This design was run with a modified .lib file in place of the original IHP SG13G2 PDK's. Gate delays, capacitances and power were changed (see the excerpt below), so these are not the results of the original IHP SG13G2. The PDK's .lef, .gds and wire RC files are unchanged.

[config.mk]
export PLATFORM = ihp-sg13g2
export DESIGN_NAME = ula_executor
export DESIGN_NICKNAME = d
export VERILOG_FILES = /design/src/rtl/ula_executor.sv
export SDC_FILE = /design/constraint.sdc
export NUM_CORES = 1
export LEC_CHECK = 0
export BUFFER_PORTS_ARGS = -buffer_cell sg13g2_buf_4
export CAP_MARGIN = 10
export CORE_ASPECT_RATIO = 0.9
export CORE_MARGIN = 30
export CORE_UTILIZATION = 55
export DETAILED_ROUTE_END_ITERATION = 8
export LIB_FILES = /design/modified/sg13g2_stdcell_typ_1p20V_25C.lib
export PLACE_DENSITY = 0.81
export SKIP_LAST_GASP = 1
export SYNTH_ARGS = -nofsm -noshare
export SYNTH_HDL_FRONTEND = slang
export SYNTH_SLANG_ARGS = --single-unit
export TNS_END_PERCENT = 30
[constraint.sdc]
create_clock -name clk -period 10.7 [get_ports clk]
set_input_delay 0 -clock clk [delete_from_list [all_inputs] [get_ports clk]]
set_output_delay 0 -clock clk [all_outputs]
set_load 0.1 [all_outputs]
[src/rtl/ula_executor.sv]
// rtl/ula_executor.sv - multi-cycle ALU executor: single-cycle logic/arith, iterative shifts
module ula_executor #(
    parameter int WIDTH = 32,
    parameter int SHW   = $clog2(WIDTH)
) (
    input  logic             clk,
    input  logic             reset,
    input  logic             in_valid,
    output logic             in_ready,
    input  logic [4:0]       selection,
    input  logic [WIDTH-1:0] op_a,
    input  logic [WIDTH-1:0] op_b,
    output logic             out_valid,
    input  logic             out_ready,
    output logic [WIDTH-1:0] result,
    output logic             flag_zero,
    output logic             flag_neg,
    output logic             flag_carry,
    output logic             flag_overflow,
    output logic             illegal_op,
    output logic             busy
);
    typedef enum logic [1:0] {IDLE, SHIFT, DONE} state_t;

    state_t           state;
    logic [WIDTH-1:0] work;
    logic [SHW-1:0]   cnt;
    logic [4:0]       sel_q;
    logic             shift_carry;

    logic             accept;
    logic             is_shift;
    logic             is_arith;
    logic             is_illegal;
    logic [WIDTH-1:0] lres;
    logic [WIDTH-1:0] bx;
    logic             cin;
    logic [WIDTH:0]   sum;
    logic             ovf;
    logic [WIDTH-1:0] res_now;
    logic [WIDTH-1:0] next_work;
    logic             out_bit;

    assign in_ready  = (state == IDLE) || ((state == DONE) && out_ready);
    assign accept    = in_valid && in_ready;
    assign out_valid = (state == DONE);
    assign busy      = (state == SHIFT);

    // Single-cycle datapath; arithmetic always goes through one adder with a carry-in
    always_comb begin
        lres       = '0;
        bx         = '0;
        cin        = 1'b0;
        is_arith   = 1'b0;
        is_shift   = (selection >= 5'd17) && (selection <= 5'd19);
        is_illegal = (selection >= 5'd20);
        case (selection)
            5'd0:  lres = ~op_a;
            5'd1:  lres = op_a & op_b;
            5'd2:  lres = ~op_a & op_b;
            5'd3:  lres = op_a & ~op_b;
            5'd4:  lres = ~(op_a & op_b);
            5'd5:  lres = op_a | op_b;
            5'd6:  lres = ~op_a | op_b;
            5'd7:  lres = op_a | ~op_b;
            5'd8:  lres = ~(op_a | op_b);
            5'd9:  lres = op_a ^ op_b;
            5'd10: lres = ~(op_a ^ op_b);
            5'd11: begin is_arith = 1'b1; bx = op_b;  cin = 1'b0; end
            5'd12: begin is_arith = 1'b1; bx = op_b;  cin = 1'b1; end
            5'd13: begin is_arith = 1'b1; bx = '0;    cin = 1'b1; end
            5'd14: begin is_arith = 1'b1; bx = ~op_b; cin = 1'b1; end
            5'd15: begin is_arith = 1'b1; bx = ~op_b; cin = 1'b0; end
            5'd16: begin is_arith = 1'b1; bx = '1;    cin = 1'b0; end
            default: lres = '0;
        endcase
        sum = {1'b0, op_a} + {1'b0, bx} + {{WIDTH{1'b0}}, cin};
        ovf = (op_a[WIDTH-1] == bx[WIDTH-1]) && (sum[WIDTH-1] != op_a[WIDTH-1]);
        if (is_illegal)
            res_now = '0;
        else if (is_arith)
            res_now = sum[WIDTH-1:0];
        else
            res_now = lres;
    end

    always_comb begin
        next_work = {1'b0, work[WIDTH-1:1]};
        out_bit   = work[0];
        case (sel_q)
            5'd17: begin next_work = {work[WIDTH-2:0], 1'b0}; out_bit = work[WIDTH-1]; end
            5'd19: next_work = {work[WIDTH-1], work[WIDTH-1:1]};
            default: next_work = {1'b0, work[WIDTH-1:1]};
        endcase
    end

    always_ff @(posedge clk) begin
        if (reset) begin
            state         <= IDLE;
            work          <= '0;
            cnt           <= '0;
            sel_q         <= '0;
            shift_carry   <= 1'b0;
            result        <= '0;
            flag_zero     <= 1'b0;
            flag_neg      <= 1'b0;
            flag_carry    <= 1'b0;
            flag_overflow <= 1'b0;
            illegal_op    <= 1'b0;
        end else if (accept) begin
            if (is_shift) begin
                state       <= SHIFT;
                work        <= op_a;
                cnt         <= op_b[SHW-1:0];
                sel_q       <= selection;
                shift_carry <= 1'b0;
            end else begin
                state         <= DONE;
                result        <= res_now;
                flag_zero     <= !is_illegal && (res_now == '0);
                flag_neg      <= res_now[WIDTH-1];
                flag_carry    <= is_arith && sum[WIDTH];
                flag_overflow <= is_arith && ovf;
                illegal_op    <= is_illegal;
            end
        end else begin
            case (state)
                SHIFT: begin
                    // The zero-count cycle publishes the working register
                    if (cnt == '0) begin
                        state         <= DONE;
                        result        <= work;
                        flag_zero     <= (work == '0);
                        flag_neg      <= work[WIDTH-1];
                        flag_carry    <= shift_carry;
                        flag_overflow <= 1'b0;
                        illegal_op    <= 1'b0;
                    end else begin
                        work        <= next_work;
                        shift_carry <= out_bit;
                        cnt         <= cnt - 1'b1;
                    end
                end
                DONE: if (out_ready) state <= IDLE;
                default: state <= IDLE;
            endcase
        end
    end
endmodule

[ihp-sg13g2_excerpts/config.mk]
# Some lines of ihp-sg13g2/config.mk
# A value set with ?= is a default, which the design's own settings replace.
export DONT_USE_CELLS += \
sg13g2_lgcp_1 \
sg13g2_sighold \
sg13g2_slgcp_1 \
sg13g2_dfrbp_2
export IO_PLACER_V ?= Metal2
export IO_PLACER_H ?= Metal3
export CORE_MARGIN ?= 17.5
export PLACE_DENSITY ?= 0.65
export MIN_ROUTING_LAYER    ?= Metal2
export MAX_ROUTING_LAYER    ?= Metal5
[ihp-sg13g2_excerpts/tech.lef]
# Some lines of ihp-sg13g2/lef/sg13g2_tech.lef
LAYER Metal1
  TYPE ROUTING ;
  DIRECTION HORIZONTAL ;
  PITCH 0.42 ;
  WIDTH 0.16 ;
END Metal1
LAYER Metal2
  TYPE ROUTING ;
  DIRECTION VERTICAL ;
  PITCH 0.48 ;
  WIDTH 0.20 ;
END Metal2
LAYER Metal3
  TYPE ROUTING ;
  DIRECTION HORIZONTAL ;
  PITCH 0.42 ;
  WIDTH 0.20 ;
END Metal3
LAYER Metal4
  TYPE ROUTING ;
  DIRECTION VERTICAL ;
  PITCH 0.48 ;
  WIDTH 0.20 ;
END Metal4
LAYER Metal5
  TYPE ROUTING ;
  DIRECTION HORIZONTAL ;
  PITCH 0.42 ;
  WIDTH 0.20 ;
END Metal5
# Some lines of ihp-sg13g2/lef/sg13g2_stdcell.lef
SITE CoreSite
  CLASS CORE ;
  SIZE 0.48 BY 3.78 ;
END CoreSite
[ihp-sg13g2_excerpts/setRC.tcl]
# Some lines of ihp-sg13g2/setRC.tcl
# Resistance in kohm and capacitance in pF, per um of wire. Final timing uses extracted values instead.
set_layer_rc -layer Metal2 -resistance 2.53519E-03 -capacitance 1.69121E-04
set_layer_rc -layer Metal3 -resistance 1.54329E-03 -capacitance 1.82832E-04
set_layer_rc -layer Metal4 -resistance 6.31424E-04 -capacitance 1.66454E-04
set_layer_rc -layer Metal5 -resistance 6.84051E-04 -capacitance 8.57431E-05
set_wire_rc -signal -resistance 2.07259E-03 -capacitance 1.73072E-04
set_wire_rc -clock -resistance 2.48603E-03 -capacitance 1.44812E-04
[ihp-sg13g2_excerpts/modified/cells.lib]
/* modified .lib (not the original values) */
/* Excerpt of the modified library that the flow read. It holds, for a selection of cell families,
   the type with the most total area after synthesis (run 1). Some cells of the worst setup path
   after layout (run 1) are included. Delay tables are given for some arcs of that path, cut to the
   rows and columns near its slews and loads. Of an arc's conditions, only those that set its delay
   on the path are kept. Further tables are examples, with their first few index points only.
   Everything else is left out. */
/* /design/modified/sg13g2_stdcell_typ_1p20V_25C.lib (modified) */
library (sg13g2_stdcell_typ_1p20V_25C) {
  delay_model : table_lookup;
  capacitive_load_unit (1,pf);
  leakage_power_unit : "1pW";
  time_unit : "1ns";
  voltage_unit : "1V";
  nom_voltage : 1.2;
  power_lut_template (POWER_7x7ds1) {
    variable_1 : input_transition_time;
    variable_2 : total_output_net_capacitance;
  }
  lu_table_template (TIMING_DELAY_7x7ds1) {
    variable_1 : input_net_transition;
    variable_2 : total_output_net_capacitance;
  }
  power_lut_template (passive_POWER_7x1ds1) {
    variable_1 : input_transition_time;
  }
  cell (sg13g2_a21oi_1) {
    area : 9.072;
    cell_leakage_power : 106.464;
    pin (Y) {
      direction : "output";
      function : "!((A1*A2)+B1)";
      internal_power () {
        related_pin : "B1";
        rise_power (POWER_7x7ds1) {
          index_1 ("0.0186, 0.0966, 0.174");
          index_2 ("0.001, 0.0234");
          values ( \
            "0.00187406, 0.00224798", \
            "0.00182439, 0.00204001", \
            "0.00195308, 0.00197604" \
          );
        }
      }
    }
    pin (A1) {
      direction : "input";
      capacitance : 0.00325503;
    }
    pin (A2) {
      direction : "input";
      capacitance : 0.00329345;
    }
    pin (B1) {
      direction : "input";
      capacitance : 0.00310855;
    }
  }
  cell (sg13g2_a221oi_1) {
    area : 14.5152;
    pin (Y) {
      direction : "output";
      function : "!((A1*A2)+(B1*B2)+C1)";
      timing () {
        related_pin : "C1";
        timing_sense : negative_unate;
        timing_type : combinational;
        when : "(!A1 * !A2 * B1 * !B2)";
        cell_fall (TIMING_DELAY_7x7ds1) {
          index_1 ("0.0186, 0.0966, 0.174");
          index_2 ("0.001, 0.0234, 0.039");
          values ( \
            "0.0337226, 0.102723, 0.149177", \
            "0.0673299, 0.165144, 0.215319", \
            "0.0854828, 0.212185, 0.270843" \
          );
        }
      }
    }
    pin (A1) {
      direction : "input";
      capacitance : 0.00320387;
    }
    pin (A2) {
      direction : "input";
      capacitance : 0.00324267;
    }
    pin (B1) {
      direction : "input";
      capacitance : 0.00315849;
    }
    pin (B2) {
      direction : "input";
      capacitance : 0.00326224;
    }
    pin (C1) {
      direction : "input";
      capacitance : 0.00308437;
    }
  }
  cell (sg13g2_and2_1) {
    area : 9.072;
    cell_leakage_power : 71.5572;
    pin (X) {
      direction : "output";
      function : "(A*B)";
    }
    pin (A) {
      direction : "input";
      capacitance : 0.00239001;
    }
    pin (B) {
      direction : "input";
      capacitance : 0.00238395;
    }
  }
  cell (sg13g2_and3_2) {
    area : 12.7008;
    pin (X) {
      direction : "output";
      function : "(A*B*C)";
      timing () {
        related_pin : "B";
        timing_sense : positive_unate;
        timing_type : combinational;
        cell_rise (TIMING_DELAY_7x7ds1) {
          index_1 ("0.0966, 0.174");
          index_2 ("0.001, 0.0468");
          values ( \
            "0.242663, 0.383831", \
            "0.283577, 0.427071" \
          );
        }
      }
    }
    pin (A) {
      direction : "input";
      capacitance : 0.00240119;
    }
    pin (B) {
      direction : "input";
      capacitance : 0.00237252;
    }
    pin (C) {
      direction : "input";
      capacitance : 0.00237617;
    }
  }
  cell (sg13g2_buf_1) {
    area : 7.2576;
    cell_leakage_power : 93.7694;
    pin (X) {
      direction : "output";
      function : "A";
    }
    pin (A) {
      direction : "input";
      capacitance : 0.00244446;
    }
  }
  cell (sg13g2_dfrbpq_1) {
    area : 48.9888;
    cell_leakage_power : 423.728;
    pin (Q) {
      direction : "output";
      function : "IQ";
      timing () {
        related_pin : "CLK";
        timing_sense : non_unate;
        timing_type : rising_edge;
        cell_rise (TIMING_DELAY_7x7ds1) {
          index_1 ("0.0186, 0.0966");
          index_2 ("0.001, 0.0234");
          values ( \
            "0.226652, 0.321256", \
            "0.28113, 0.376568" \
          );
        }
      }
    }
    pin (CLK) {
      direction : "input";
      capacitance : 0.00293586;
      internal_power () {
        rise_power (passive_POWER_7x1ds1) {
          index_1 ("0.0186, 0.0966");
          values ( \
            "0.0115991, 0.0111935" \
          );
        }
      }
    }
    pin (D) {
      direction : "input";
      capacitance : 0.0015048;
    }
    pin (RESET_B) {
      direction : "input";
      capacitance : 0.00539186;
    }
    ff (IQ,IQN) {
      clear : "RESET_B'";
      clocked_on : "CLK";
      next_state : "D";
    }
  }
  cell (sg13g2_dlygate4sd3_1) {
    area : 16.3296;
    pin (X) {
      direction : "output";
      function : "A";
      timing () {
        related_pin : "A";
        timing_sense : positive_unate;
        timing_type : combinational;
        cell_fall (TIMING_DELAY_7x7ds1) {
          index_1 ("0.0186, 0.0966");
          index_2 ("0.001, 0.0234, 0.039");
          values ( \
            "0.366109, 0.445793, 0.486057", \
            "0.410117, 0.489776, 0.529513" \
          );
        }
      }
    }
    pin (A) {
      direction : "input";
      capacitance : 0.00162189;
    }
  }
  cell (sg13g2_inv_1) {
    area : 5.4432;
    cell_leakage_power : 45.3623;
    pin (Y) {
      direction : "output";
      function : "!(A)";
      timing () {
        related_pin : "A";
        timing_sense : negative_unate;
        timing_type : combinational;
        cell_rise (TIMING_DELAY_7x7ds1) {
          index_1 ("0.0186, 0.0966, 0.174");
          index_2 ("0.001, 0.0234, 0.039");
          values ( \
            "0.0203591, 0.0840479, 0.126856", \
            "0.0394351, 0.126105, 0.170619", \
            "0.0489647, 0.15942, 0.209125" \
          );
        }
      }
    }
    pin (A) {
      direction : "input";
      capacitance : 0.00355564;
    }
  }
  cell (sg13g2_mux2_1) {
    area : 18.144;
    cell_leakage_power : 130.56;
    pin (X) {
      direction : "output";
      function : "(!S*A0)+(S*A1)";
      timing () {
        related_pin : "A0";
        timing_sense : positive_unate;
        timing_type : combinational;
        cell_rise (TIMING_DELAY_7x7ds1) {
          index_1 ("0.0186, 0.0966, 0.174");
          index_2 ("0.001, 0.0234, 0.039");
          values ( \
            "0.074652, 0.141382, 0.183326", \
            "0.108209, 0.175254, 0.217289", \
            "0.131045, 0.198933, 0.241104" \
          );
        }
      }
    }
    pin (A0) {
      direction : "input";
      capacitance : 0.00264152;
    }
    pin (A1) {
      direction : "input";
      capacitance : 0.00274038;
    }
    pin (S) {
      direction : "input";
      capacitance : 0.00479779;
    }
  }
  cell (sg13g2_nand2_1) {
    area : 7.2576;
    cell_leakage_power : 67.4338;
    pin (Y) {
      direction : "output";
      function : "!(A*B)";
      internal_power () {
        related_pin : "B";
        rise_power (POWER_7x7ds1) {
          index_1 ("0.0186, 0.0966");
          index_2 ("0.001, 0.0234");
          values ( \
            "0.00161125, 0.00173311", \
            "0.00148524, 0.00162067" \
          );
        }
      }
    }
    pin (A) {
      direction : "input";
      capacitance : 0.00331882;
    }
    pin (B) {
      direction : "input";
      capacitance : 0.00342484;
    }
  }
  cell (sg13g2_nand4_1) {
    area : 10.8864;
    pin (Y) {
      direction : "output";
      function : "!(A*B*C*D)";
      timing () {
        related_pin : "C";
        timing_sense : negative_unate;
        timing_type : combinational;
        cell_fall (TIMING_DELAY_7x7ds1) {
          index_1 ("0.0186, 0.0966");
          index_2 ("0.001, 0.0234");
          values ( \
            "0.0950276, 0.308537", \
            "0.125808, 0.344522" \
          );
        }
      }
    }
    pin (A) {
      direction : "input";
      capacitance : 0.00330168;
    }
    pin (B) {
      direction : "input";
      capacitance : 0.00346189;
    }
    pin (C) {
      direction : "input";
      capacitance : 0.00348343;
    }
    pin (D) {
      direction : "input";
      capacitance : 0.00344924;
    }
  }
  cell (sg13g2_nor2_1) {
    area : 7.2576;
    cell_leakage_power : 66.3388;
    pin (Y) {
      direction : "output";
      function : "!(A+B)";
    }
    pin (A) {
      direction : "input";
      capacitance : 0.00273661;
    }
    pin (B) {
      direction : "input";
      capacitance : 0.00262715;
    }
  }
  cell (sg13g2_nor3_1) {
    area : 9.072;
    pin (Y) {
      direction : "output";
      function : "!(A+B+C)";
      timing () {
        related_pin : "B";
        timing_sense : negative_unate;
        timing_type : combinational;
        cell_rise (TIMING_DELAY_7x7ds1) {
          index_1 ("0.0186, 0.0966");
          index_2 ("0.001, 0.0234");
          values ( \
            "0.0634826, 0.240447", \
            "0.0858698, 0.266016" \
          );
        }
      }
    }
    pin (A) {
      direction : "input";
      capacitance : 0.00270988;
    }
    pin (B) {
      direction : "input";
      capacitance : 0.00272003;
    }
    pin (C) {
      direction : "input";
      capacitance : 0.00260888;
    }
  }
  cell (sg13g2_o21ai_1) {
    area : 9.072;
    cell_leakage_power : 94.98;
    pin (Y) {
      direction : "output";
      function : "!((A1+A2)*B1)";
      timing () {
        related_pin : "A1";
        timing_sense : negative_unate;
        timing_type : combinational;
        cell_fall (TIMING_DELAY_7x7ds1) {
          index_1 ("0.0186, 0.0966, 0.174, 0.3294, 0.6408");
          index_2 ("0.001, 0.0234, 0.039");
          values ( \
            "0.0685872, 0.209248, 0.305022", \
            "0.108354, 0.261301, 0.357768", \
            "0.133031, 0.305321, 0.405598", \
            "0.164976, 0.376733, 0.488327", \
            "0.203636, 0.486118, 0.621406" \
          );
        }
      }
    }
    pin (A1) {
      direction : "input";
      capacitance : 0.00421444;
    }
    pin (A2) {
      direction : "input";
      capacitance : 0.00417575;
    }
    pin (B1) {
      direction : "input";
      capacitance : 0.00401204;
    }
  }
  cell (sg13g2_or3_1) {
    area : 12.7008;
    cell_leakage_power : 63.4;
    pin (X) {
      direction : "output";
      function : "(A+B+C)";
      timing () {
        related_pin : "A";
        timing_sense : positive_unate;
        timing_type : combinational;
        cell_rise (TIMING_DELAY_7x7ds1) {
          index_1 ("0.3294, 0.6408, 1.263");
          index_2 ("0.001, 0.0234, 0.039");
          values ( \
            "0.214077, 0.302266, 0.355506", \
            "0.285078, 0.381424, 0.434453", \
            "0.379969, 0.492728, 0.546295" \
          );
        }
      }
    }
    pin (A) {
      direction : "input";
      capacitance : 0.00321685;
    }
    pin (B) {
      direction : "input";
      capacitance : 0.00313426;
    }
    pin (C) {
      direction : "input";
      capacitance : 0.00297982;
    }
  }
  cell (sg13g2_tiehi) {
    area : 7.2576;
    cell_leakage_power : 33.0977;
    pin (L_HI) {
      direction : "output";
      function : "1";
    }
  }
  cell (sg13g2_xnor2_1) {
    area : 14.5152;
    cell_leakage_power : 114.913;
    pin (Y) {
      direction : "output";
      function : "!(A^B)";
      timing () {
        related_pin : "A";
        timing_sense : non_unate;
        timing_type : combinational;
        cell_rise (TIMING_DELAY_7x7ds1) {
          index_1 ("0.0186, 0.0966");
          index_2 ("0.001, 0.0234");
          values ( \
            "0.0652753, 0.223698", \
            "0.0983254, 0.2623" \
          );
        }
      }
    }
    pin (A) {
      direction : "input";
      capacitance : 0.00489096;
    }
    pin (B) {
      direction : "input";
      capacitance : 0.00442683;
    }
  }
}
(results with the modified .lib)
The excerpt's cells in the synthesized netlist (run 1)
{ "synth_cell_usage": {"columns": ["cell_type", "n", "area_um2"], "rows": [
  ["dfrbpq_1", 81, 3968.1],
  ["nand2_1", 234, 1698.3],
  ["a21oi_1", 184, 1669.2],
  ["o21ai_1", 184, 1669.2],
  ["buf_1", 206, 1495.1],
  ["nor2_1", 207, 1502.3],
  ["mux2_1", 49, 889.1],
  ["xnor2_1", 42, 609.6],
  ["nor3_1", 58, 526.2],
  ["a221oi_1", 27, 391.9],
  ["nand4_1", 28, 304.8],
  ["inv_1", 50, 272.2],
  ["and2_1", 25, 226.8],
  ["or3_1", 12, 152.4],
  ["and3_2", 1, 12.7],
  ["tiehi", 1, 7.3],
  ["types not in the excerpt (24)", 327, 3632.2],
  ["total", 1716, 19027.4]
]} }

Worst setup path after layout (run 1), arc by arc
Loads are pin plus wire capacitance. Wire resistance can move a delay away from a plain table lookup.
{ "layout_launch": {"path_kind": "input -> register", "input_arrival_ns": 0.0000} }
{ "layout_path_arcs": {"columns": ["cell_type", "pins", "edges", "input_wire_delay_ns", "input_slew_ns", "fanout", "output_load_pF", "arc_delay_ns", "out_arrival_ns"], "rows": [
  ["dlygate4sd3_1", "A to X", "fall to fall", 0.0000, 0.0001, 1, 0.0052, 0.3707, 0.3708],
  ["buf_4", "A to X", "fall to fall", 0.0000, 0.0439, 8, 0.0574, 0.1150, 0.4858],
  ["buf_1", "A to X", "fall to fall", 0.0015, 0.0591, 8, 0.0399, 0.1654, 0.6526],
  ["nand3b_1", "B to Y", "fall to rise", 0.0005, 0.1311, 3, 0.0243, 0.1857, 0.8388],
  ["buf_1", "A to X", "rise to rise", 0.0001, 0.1512, 7, 0.0382, 0.2096, 1.0486],
  ["a21o_1", "B1 to X", "rise to rise", 0.0003, 0.1645, 1, 0.0045, 0.1563, 1.2052],
  ["o21ai_1", "B1 to Y", "rise to fall", 0.0000, 0.0489, 5, 0.0244, 0.2143, 1.4195],
  ["a21o_1", "A2 to X", "fall to fall", 0.0004, 0.2564, 1, 0.0043, 0.2423, 1.6622],
  ["a21o_2", "A2 to X", "fall to fall", 0.0000, 0.0464, 3, 0.0140, 0.2130, 1.8753],
  ["a221oi_1", "B1 to Y", "fall to rise", 0.0001, 0.0654, 1, 0.0065, 0.2161, 2.0915],
  ["o21ai_1", "A1 to Y", "rise to fall", 0.0001, 0.2069, 5, 0.0294, 0.3596, 2.4511],
  ["a221oi_1", "A1 to Y", "fall to rise", 0.0005, 0.2925, 6, 0.0324, 0.6323, 3.0839],
  ["or3_1", "A to X", "rise to rise", 0.0009, 0.6074, 1, 0.0059, 0.2984, 3.3833],
  ["nand4_1", "C to Y", "rise to fall", 0.0001, 0.0623, 3, 0.0175, 0.2716, 3.6550],
  ["nand4_1", "A to Y", "fall to rise", 0.0003, 0.2684, 3, 0.0144, 0.1805, 3.8358],
  ["nand3_1", "B to Y", "rise to fall", 0.0001, 0.1435, 6, 0.0306, 0.3426, 4.1785],
  ["o21ai_1", "B1 to Y", "fall to rise", 0.0002, 0.3510, 1, 0.0040, 0.1545, 4.3332],
  ["and3_2", "B to X", "rise to rise", 0.0000, 0.1218, 7, 0.0335, 0.3564, 4.6896],
  ["o21ai_1", "A1 to Y", "rise to fall", 0.0004, 0.1469, 3, 0.0132, 0.2142, 4.9042],
  ["and3_1", "C to X", "fall to fall", 0.0001, 0.1729, 2, 0.0081, 0.2411, 5.1455],
  ["nor3_1", "B to Y", "fall to rise", 0.0000, 0.0637, 1, 0.0047, 0.1060, 5.2515],
  ["a221oi_1", "C1 to Y", "rise to fall", 0.0000, 0.1006, 1, 0.0067, 0.0937, 5.3452],
  ["a21o_1", "A1 to X", "fall to fall", 0.0001, 0.1843, 1, 0.0027, 0.1996, 5.5450]
]} }
{ "layout_path_end": {"t_arrival_ns": 5.5450, "required_time_ns": 10.8400, "path_slack_ns": 5.2951} }

(results with the modified .lib)
==> summary.txt, run 1 <==
Outcome
  • Status: finished with violations
  • Failing checks: max-fanout violations

Drt
  • WL Metal3: 22860 um
  • DR vias/cell: 6.879
  • Wl on Metal2: 24310 um
  • Vias: 12700
  • DRC: 0
  • Drt total wl: 53020 um
  • TritonRoute pass-1 iters: 6
  • WL Metal4: 5689 um
  • Antenna Nets Post-Route: 0
  • 1st-iter DRT viols: 1329
  • Avg WL per Cell: 28.72 um

Clocking
  • CTS sink count: 81
  • CTS-repair resized insts: 0
  • CTS Buf Count: 17
  • Clock latency on the worst-skew pair: 0.31 ns
  • Clock root cell: buf_8
  • CTS H-tree lvls: 4
  • Postcts setup bufs: 0
  • CTS Buffer Depth: 2
  • Hold Buf Count CTS: 5
  • TritonCTS clock tree: built
  • CTS clk-pin slew, worst paths: 0.03 ns

Place
  • Port bufs: 112
  • Gpl congestion: 0.5503
  • Placed insts: 1809
  • Area post-placement: 20240 sq um
  • Hpwl dp: 43590 um

STA
  • Final period utilization: 0.5051
  • Final Hold Viols: 0
  • Setup Skew: 0.005475 ns
  • Setup TNS Final: 0 ns
  • Rel. slew slack: 0.6965
  • Min cycle time layout: 5.405 ns
  • Final Max Slew Viols: 0
  • Max Freq: 185.0 MHz
  • Unrepaired setup endpoints after global routing: false
  • Max-fanout violation count: 1
  • # setup viols final: 0
  • Worst slew pin tran: 0.7609 ns

GRT
  • Metal3 Usage GRT: 0.1720
  • Vias in the first global route: 11550
  • GR Util Metal2: 0.2874
  • Initial antenna violation count: 0
  • Metal4 Use GR: 0.005053
  • Grt ovf: 0
  • Largest net degree at the start of global routing: 17
  • Total GRT Usage: 0.1130
  • GRT busiest layer: Metal2
  • Global-route wire length before repair: 79980 um

Setup path
  • Slowest-stage cell, CP: a221oi_1
  • CP required: 10.84 ns
  • Crit path launch type: input pin
  • Setup CP Type: input pin to flop
  • Worst Path Arrival: 5.54 ns
  • CP endpoint kind: flop
  • Worst-path maximum fanout: 8
  • Crit-path max cell delay: 0.63 ns
  • Critical-path cell list: dlygate4sd3_1 -> buf_4 -> buf_1 -> nand3b_1 -> buf_1 -> a21o_1 -> o21ai_1 -> a21o_1 -> a21o_2 -> a221oi_1 -> o21ai_1 -> a221oi_1 -> or3_1 -> nand4_1 -> nand4_1 -> nand3_1 -> o21ai_1 -> and3_2 -> o21ai_1 -> and3_1 -> nor3_1 -> a221oi_1 -> a21o_1
  • Buf/Inv on CP: 4
  • CP dominant cell by count: o21ai_1
  • Crit path max-delay family: compound AO/OA/AOI/OAI gates

Die
  • I/O Pins: 113
  • Row count: 46
  • DIE WIDTH: 256.1 um
  • Initial core utilization: 0.5602
  • Core area: 33970 sq um
  • Die height: 236.5 um
  • # Taps: 0
  • Die area: 60550 sq um

Synth
  • Syn. warnings: 1
  • Netlist cell types: 40
  • Synthesized area: 19030 sq um
  • Seq cells post-synth: 81
  • Sequential fraction of the synthesis area: 0.2085
  • Prevailing post-synth register cell: dfrbpq_1
  • Post-Syn Instances: 1716
  • Syn_area_per_cell: 11.09 sq um

Pwr
  • Power per Cell Area: 53.04 nW/um^2
  • Worst vdd ir: 0.004761 V
  • Leak: 0.5797 uW

Job
  • Maxcap violations: 0

Worst hold path
  • HP Class: input pin to flop

Layout
  • Fin nets: 1906
  • Post-route cell area: 21200 sq um
  • Non-filler cells, final: 1846
  • Share of cells above drive strength 1: 0.08776
  • Area grow syn2layout: 11.43%
  • Final antenna diode count: 0
-- worst register-to-register path: cells and delay by family (launching register included) --
family	cells	stage delay, ns
AND/OR/NAND/NOR	12	2.96
AO/OA/AOI/OAI	4	0.82
flip-flops	1	0.26
-- metal layers --
metal / vias up / share of wire
Metal2: 5817 / 0.46
Metal1: 6025 / -
Metal5: - / 0.0029
Metal4: 16 / 0.11
Metal3: 840 / 0.43
-- cell type report --
cell class	instances	area [sq um]
fillers	1914	12760
multi-input cells	1337	12710
flip-flops and latches	81	3968
repair buffers	264	2774
clock buffers	32	885.4
tie cells	81	587.9
inverters	51	279.4
-- where the power goes --
group          total, uW  switching, uW  internal (uW)
Sequential           463           9.30            454
Combinational        297            206           90.5
Clock                365            108            256
-- worst paths after layout --
path | endpoint | cells after the start | slack, ns | startpoint
worst max-delay path | flag_zero$_SDFFE_PP0P_ | 23 | 5.30 | selection[1]
worst min-delay path | work[25]$_SDFFE_PP0P_ | 5 | 0.06 | op_a[25]
worst max register to register | flag_zero$_SDFFE_PP0P_ | 16 | 6.48 | state[1]$_SDFFE_PP0P_
worst min register to register | sel_q[2]$_SDFFE_PP0P_ | 1 | 0.42 | sel_q[2]$_SDFFE_PP0P_
-- layout by cell type (no fill, tap or decap), types with 5 or more instances in the layout --
cell and count:
a21o_1 35, a21oi_1 184, a21oi_2 6, a221oi_1 27
a22oi_1 54, and2_1 25, and3_1 8, buf_1 147
buf_16 16, buf_2 15, buf_4 112, dfrbpq_1 81
dlygate4sd3_1 5, inv_1 50, mux2_1 49, nand2_1 234
nand2b_1 36, nand3_1 49, nand3b_1 12, nand4_1 28
nor2_1 207, nor2b_1 34, nor3_1 58, nor4_1 15
o21ai_1 184, or2_1 16, or3_1 12, tiehi 81
xnor2_1 42, xor2_1 6
-- cells by family (layout without fill, tap and decap cells) --
group           Yosys count  in the layout  share of synthesized area
compound gates          492            492                     0.2563
xor+xnor                 48             48                    0.03662
buf+inv                 297            347                     0.1232
flops                    81             81                     0.2085
mux                      49             49                    0.04673
other cells               1             81                  0.0003814
simple gates            748            748                     0.3282
-- synthesized netlist by cell type, types with 28 or more instances --
| cell type | number | area share |
|---|---|---|
| xnor2_1 | 42 | 0.032 |
| buf_1 | 206 | 0.079 |
| nor3_1 | 58 | 0.028 |
| mux2_1 | 49 | 0.047 |
| nor2_1 | 207 | 0.079 |
| dfrbpq_1 | 81 | 0.21 |
| a21oi_1 | 184 | 0.088 |
| nand3_1 | 49 | 0.023 |
| nand4_1 | 28 | 0.016 |
| o21ai_1 | 184 | 0.088 |
| inv_1 | 50 | 0.014 |
| a22oi_1 | 54 | 0.031 |
| nor2b_1 | 34 | 0.016 |
| nand2_1 | 234 | 0.089 |
| nand2b_1 | 36 | 0.017 |
| a21o_1 | 35 | 0.023 |
-- sequential cells by signal, indices dropped and copies added, names as in the netlist --
name           flops
result            32
work              32
cnt                5
sel_q              5
state              2
flag_carry         1
flag_overflow      1
flag_zero          1
illegal_op         1
shift_carry        1
-- through the flow --
step | power [uW] | hold WS, ns | worst slack [ns] | utilization
after global placement | 749.9 | 0.2262 | 5.734 | 0.5958
final | 1125 | 0.06238 | 5.295 | 0.6242
after CTS | 1122 | 0.03556 | 5.506 | 0.6242
after detailed placement | 755.6 | 0.2312 | 5.502 | 0.5958
after global routing | 1165 | 0.05223 | 5.045 | 0.6242
after floorplan | 675.7 | 0.1958 | 6.700 | -
(Power assumes the default switching activity.)
==> run 2: changes to the inputs <==
Clock period 10.7 ns to 5.3 ns, I/O delays scaled along.
(results with the modified .lib)
==> summary.txt, run 2 (same netlist as run 1, synthesis figures left out) <==
STA
  • Max Freq: 207.2 MHz
  • Final period utilization: 0.9104
  • Setup Skew: 0.007841 ns (+0.002366 ns)
  • Min cycle time layout: 4.825 ns
  • Max-fanout violation count: 1 (unchanged)
  • Final Max Slew Viols: 0 (unchanged)
  • Final Hold Viols: 0 (unchanged)
  • PnR worst setup slack: 0.4749 ns (-4.820 ns)
  • Worst slew pin tran: 0.6683 ns (-0.09262 ns)
  • Rel. slew slack: 0.7335 (+0.03694)
  • Setup TNS Final: 0 ns (unchanged)
  • # setup viols final: 0 (unchanged)
  • Unrepaired setup endpoints after global routing: false

Job
  • Maxcap violations: 0 (unchanged)

Setup path
  • Worst-path maximum fanout: 8 (unchanged)
  • Crit path launch type: input pin
  • R2r endpoint: flag_zero$_SDFFE_PP0P_
  • R2R setup slack: 1.40 ns (-5.08 ns)
  • RR Startpoint: cnt[0]$_SDFFE_PP0P_
  • CP endpoint kind: flop
  • CP required: 5.44 ns (-5.40 ns)
  • Worst Path Arrival: 4.97 ns (-0.57 ns)
  • Setup CP Type: input pin to flop
  • R2r worst-path depth: 17 (+1)

Pwr
  • Worst vdd ir: 0.002096 V (-56%)
  • Power per Cell Area: 107.1 nW/um^2 (+100%)
  • Net load switching power: 653.6 uW (+100%)
  • Clock Power Share: 0.324 (about the same)
  • Reg power frac: 0.412 (about the same)
  • Gate power share: 0.264 (about the same)
  • Int Power: 1616 uW (+100%)
  • Total Power: 2270 uW (+100%)
  • Leak: 0.5765 uW (-0.55%)
  • Sw Share: 0.2880 (about the same)

Layout
  • Reg area: 3968 sq um (unchanged)
  • Fin nets: 1908 (+0.10%)
  • Area grow syn2layout: 11.42% (about the same)
  • Commonest cells after routing, fill and taps aside: nand2_1 (234), nor2_1 (207), a21oi_1 (184), o21ai_1 (184), buf_1 (150)
  • Largest regs: result: 32 flops, work: 32 flops
  • Final antenna diode count: 0 (unchanged)
  • Final Core Density: 0.6242 (about the same)
  • Area occupied by multi-input gates: 12710 sq um (unchanged)
  • Most common cell after layout, fill and taps aside: nand2_1
  • Share of cells above drive strength 1: 0.08820 (+0.0004462)
  • Filler cell count: 1947 (+1.7%)

Place
  • DP Worst Slack: 0.3354 ns (-5.167 ns)
  • Hpwl dp: 44090 um (+1.2%)
  • Port bufs: 112 (unchanged)
  • Gpl congestion: 0.5548 (+0.82%)

Outcome
  • Status: finished with violations
  • Failing checks: max-fanout violations

GRT
  • Global-route wire length before repair: 80330 um (+0.44%)
  • Largest net degree at the start of global routing: 17 (unchanged)
  • Initial antenna violation count: 0 (unchanged)
  • Total GRT Usage: 0.1132 (+0.0002224)
  • Grt ovf: 0 (unchanged)
  • Vias in the first global route: 11530 (-0.12%)

Drt
  • DRC: 0 (unchanged)
  • 1st-iter DRT viols: 1241 (-6.6%)
  • Drt total wl: 53080 um (+0.12%)
  • TritonRoute pass-1 iters: 5 (-1)
  • Antenna Nets Post-Route: 0 (unchanged)
  • Vias: 12590 (-0.87%)
  • DR vias/cell: 6.812 (-0.97%)
  • Avg WL per Cell: 28.72 um (about the same)

Die
  • # Taps: 0 (unchanged)
  • Die height: 236.5 um (unchanged)
  • Initial core utilization: 0.5602 (unchanged)
  • Core area: 33970 sq um (unchanged)
  • Die area: 60550 sq um (unchanged)
  • I/O Pins: 113 (unchanged)
  • Row count: 46 (unchanged)
  • DIE WIDTH: 256.1 um (unchanged)

Worst hold path
  • Worst Hold End: work[0]$_SDFFE_PP0P_
  • Hold depth: 3 (-2)
  • HP Class: input pin to flop
  • Hold Startpoint: op_a[0]

Clocking
  • CTS Buf Count: 17 (unchanged)
  • Postcts setup bufs: 0 (unchanged)
  • CTS clk-pin slew, worst paths: 0.03 ns (about the same)
  • Clock root cell: buf_8
  • CTS Buffer Depth: 2 (unchanged)
  • TritonCTS clock tree: built
  • Clock latency on the worst-skew pair: 0.32 ns (about the same)
  • CTS-repair resized insts: 0 (unchanged)
  • CTS H-tree lvls: 4 (unchanged)
  • CTS sink count: 81 (unchanged)
-- run 2: cell type report --
type,count,share of cell area
tie,81,0.02773
inverter,51,0.01318
sequential,81,0.1871
multi-input combinational,1337,0.5994
timing repair buffer,266,0.1308
clock buffer,32,0.04176
-- run 2: worst max-delay path by stage --
stage                                from                endpoint  cells past startpoint
floorplan           state[0]$_SDFFE_PP0P_  flag_zero$_SDFFE_PP0P_                     18
detailed placement           selection[2]  flag_zero$_SDFFE_PP0P_                     24
CTS                          selection[2]  flag_zero$_SDFFE_PP0P_                     24
global route                 selection[2]  flag_zero$_SDFFE_PP0P_                     22
global placement             selection[2]  flag_zero$_SDFFE_PP0P_                     24
finish                       selection[1]  flag_zero$_SDFFE_PP0P_                     22
-- run 2: worst max-delay path, stage by stage --
cell and delay (ns):
buf_4 0.07, buf_1 0.16, buf_1 0.22, nand2_2 0.14, nor2_1 0.29, a22oi_1 0.40
o21ai_1 0.25, nand4_1 0.20, o21ai_1 0.34, buf_1 0.22, nand2_1 0.12, a221oi_1 0.39
o21ai_1 0.22, o21ai_1 0.18, o21ai_1 0.19, xnor2_1 0.16, a21oi_1 0.27, and3_1 0.29
and4_1 0.28, and4_1 0.27, and2_1 0.16, a21o_1 0.14
-- run 2: through the flow --
| stage | area [sq um] | hold WS (ns) | std cells |
|---|---|---|---|
| after floorplan | 19610 | 0.1958 | 1796 |
| after global placement | 20270 | 0.1847 | 1813 |
| after detailed placement | 20270 | 0.1884 | 1813 |
| after CTS | 21200 | 0.01933 | 1848 |
| after global routing | 21200 | 0.02605 | 1848 |
| final | 21200 | 0.04242 | 1848 |
-- run 2: timing repair --
item,in CTS,in global routing
hold buffers,3,0
endpoints found under the setup margin,0,0
endpoints found under the hold margin,3,0
-- run 2: power by group through the flow --
stage	Sequential, uW	Combinational (uW)	Clock, uW
detailed placement	943	582	0
floorplan	999	365	0
CTS	935	586	746
finish	935	599	736
global placement	943	573	0
global route	938	646	771
-- run 2: layer usage --
metal | global-route usage | vias to the layer above | wire, um
Metal1 | - | 6027 | -
Metal2 | 0.2837 | 5700 | 24860
Metal3 | 0.1742 | 835 | 22900
Metal4 | 0.007219 | 26 | 5134
Metal5 | 0 | - | 191
==> run 3: changes to the inputs <==
Settings changed: RECOVER_POWER set to 100.
(results with the modified .lib)
==> summary.txt, run 3 (same netlist as run 1, synthesis figures left out) <==
STA
  • Setup TNS Final: 0 ns (unchanged)
  • Final Hold Viols: 0 (unchanged)
  • PnR worst setup slack: 0.4410 ns (-0.03389 ns)
  • Final Max Slew Viols: 0 (unchanged)
  • Final period utilization: 0.9168 (+0.006393)
  • Worst slew pin tran: 0.6719 ns (+0.003575 ns)
  • Min cycle time layout: 4.859 ns (+0.03388 ns)
  • Rel. slew slack: 0.7320 (-0.001426)
  • Max Freq: 205.8 MHz (-0.70%)
  • Max-fanout violation count: 1 (unchanged)
  • Setup Skew: 0.007145 ns (-0.0006960 ns)
  • Unrepaired setup endpoints after global routing: false
  • # setup viols final: 0 (unchanged)

Die
  • I/O Pins: 113 (unchanged)
  • Row count: 46 (unchanged)
  • # Taps: 0 (unchanged)
  • Initial core utilization: 0.5602 (unchanged)
  • DIE WIDTH: 256.1 um (unchanged)
  • Core area: 33970 sq um (unchanged)
  • Die area: 60550 sq um (unchanged)
  • Die height: 236.5 um (unchanged)

Place
  • Port bufs: 112 (unchanged)
  • DP Worst Slack: 0.3354 ns (unchanged)
  • Gpl congestion: 0.5548 (unchanged)
  • Hpwl dp: 44090 um (unchanged)

Layout
  • Share of cells above drive strength 1: 0.06548 (-0.02273)
  • Final Core Density: 0.6152 (-0.008973)
  • Largest regs: result: 32 flops, work: 32 flops
  • Most common cell after layout, fill and taps aside: nand2_1
  • Commonest cells after routing, fill and taps aside: nand2_1 (234), nor2_1 (207), buf_1 (192)
  • Area grow syn2layout: 9.821%
  • Fin nets: 1908 (unchanged)
  • Final antenna diode count: 0 (unchanged)

Clocking
  • CTS sink count: 81 (unchanged)
  • CTS clk-pin slew, worst paths: 0.03 ns (about the same)
  • Clock root cell: buf_8
  • Clock latency on the worst-skew pair: 0.31 ns (about the same)
  • CTS H-tree lvls: 4 (unchanged)
  • CTS Buf Count: 17 (unchanged)
  • TritonCTS clock tree: built
  • Postcts setup bufs: 0 (unchanged)
  • CTS Buffer Depth: 2 (unchanged)

Drt
  • WL Metal4: 5400 um (+5.2%)
  • WL Metal3: 23050 um (+0.67%)
  • Antenna Nets Post-Route: 0 (unchanged)
  • TritonRoute pass-1 iters: 5 (unchanged)
  • DR vias/cell: 6.843 (+0.45%)
  • Wl on Metal2: 24580 um (-1.1%)
  • Uppermost layer routed: Metal5
  • Vias: 12650 (+0.45%)
  • DRC: 0 (unchanged)
  • Drt total wl: 53090 um (about the same)
  • Avg WL per Cell: 28.73 um (about the same)
  • 1st-iter DRT viols: 1275 (+2.7%)

GRT
  • Total GRT Usage: 0.1132 (unchanged)
  • Initial antenna violation count: 0 (unchanged)
  • Vias in the first global route: 11530 (unchanged)
  • Global-route wire length before repair: 80330 um (unchanged)
  • Largest net degree at the start of global routing: 17 (unchanged)
  • Grt ovf: 0 (unchanged)

Worst hold path
  • Hold depth: 3 (unchanged)
  • HP Class: input pin to flop

Setup path
  • Slowest-stage cell, CP: a221oi_1
  • Critical-path cell list: buf_1 -> buf_1 -> buf_1 -> buf_1 -> nand2_2 -> nor2_2 -> buf_1 -> a221oi_1 -> nand2b_1 -> a21oi_1 -> o21ai_1 -> o21ai_1 -> a221oi_1 -> or3_1 -> nand4_1 -> nand4_1 -> nand3_1 -> o21ai_1 -> and3_2 -> o21ai_1 -> and3_1 -> nor3_1 -> a221oi_1 -> a21o_1
  • R2r worst-path depth: 17 (unchanged)
  • Crit-path max cell delay: 0.62 ns (+0.22 ns)
  • CP required: 5.44 ns (about the same)
  • CP endpoint kind: flop
  • Worst Path Arrival: 5.00 ns (+0.03 ns)
  • Crit path launch type: input pin
  • Worst-path maximum fanout: 8 (unchanged)
  • Setup CP Type: input pin to flop
  • CP dominant cell by count: buf_1

Outcome
  • Failing checks: max-fanout violations
  • Status: finished with violations

Pwr
  • Power per Cell Area: 107.8 nW/um^2 (+0.73%)
  • Leak: 0.5781 uW (+0.27%)
  • Total Power: 2254 uW (-0.72%)
  • Worst vdd ir: 0.002097 V (about the same)

Job
  • Maxcap violations: 0 (unchanged)
run 3: final timing paths:
| path | startpoint | to | slack [ns] |
|---|---|---|---|
| hold reg to reg | result[0]$_SDFFE_PP0P_ | result[0]$_SDFFE_PP0P_ | 0.42 |
| setup / recovery | selection[2] | flag_zero$_SDFFE_PP0P_ | 0.44 |
| setup reg to reg | cnt[0]$_SDFFE_PP0P_ | flag_zero$_SDFFE_PP0P_ | 1.43 |
| hold / removal | op_a[0] | work[0]$_SDFFE_PP0P_ | 0.04 |
run 3: timing repair:
item | 4_1_cts | 5_1_grt
hold buffers | 3 | 0
gates resized for setup | 0 | 0
endpoints found under the hold margin | 3 | 0
run 3: worst max-delay path: cells and delay by family:
family          cells  cell delay [ns]
compound gates      9             2.19
buf+inv             5             0.74
simple gates       10             2.08
run 3: routing by layer:
metal	global-route usage	up-vias
Metal1	-	6028
Metal4	0.007219	10
Metal3	0.1742	856
Metal2	0.2837	5751
Metal5	0	-
run 3: area by class of cell:
type / count / area [sq um]
clock buffer: 32 / 885.4
fill: 1975 / 13070
timing repair buffer: 266 / 2468
multi-input combinational: 1337 / 12710
inverter: 51 / 279.4
sequential: 81 / 3968
tie: 81 / 587.9
run 3: through the flow:
stage                     hold WS (ns)  area (sq um)  instances
after floorplan                 0.1958         19610       1796
after global placement          0.1847         20270       1813
after detailed placement        0.1884         20270       1813
after CTS                      0.01933         21200       1848
after global routing           0.02605         20900       1848
final                          0.04302         20900       1848
run 3: power breakdown:
group          total [uW]  switching [uW]  internal, uW
Sequential            934            17.8           916
Combinational         583             416           167
Clock                 737             220           517
Total                2250             653          1600
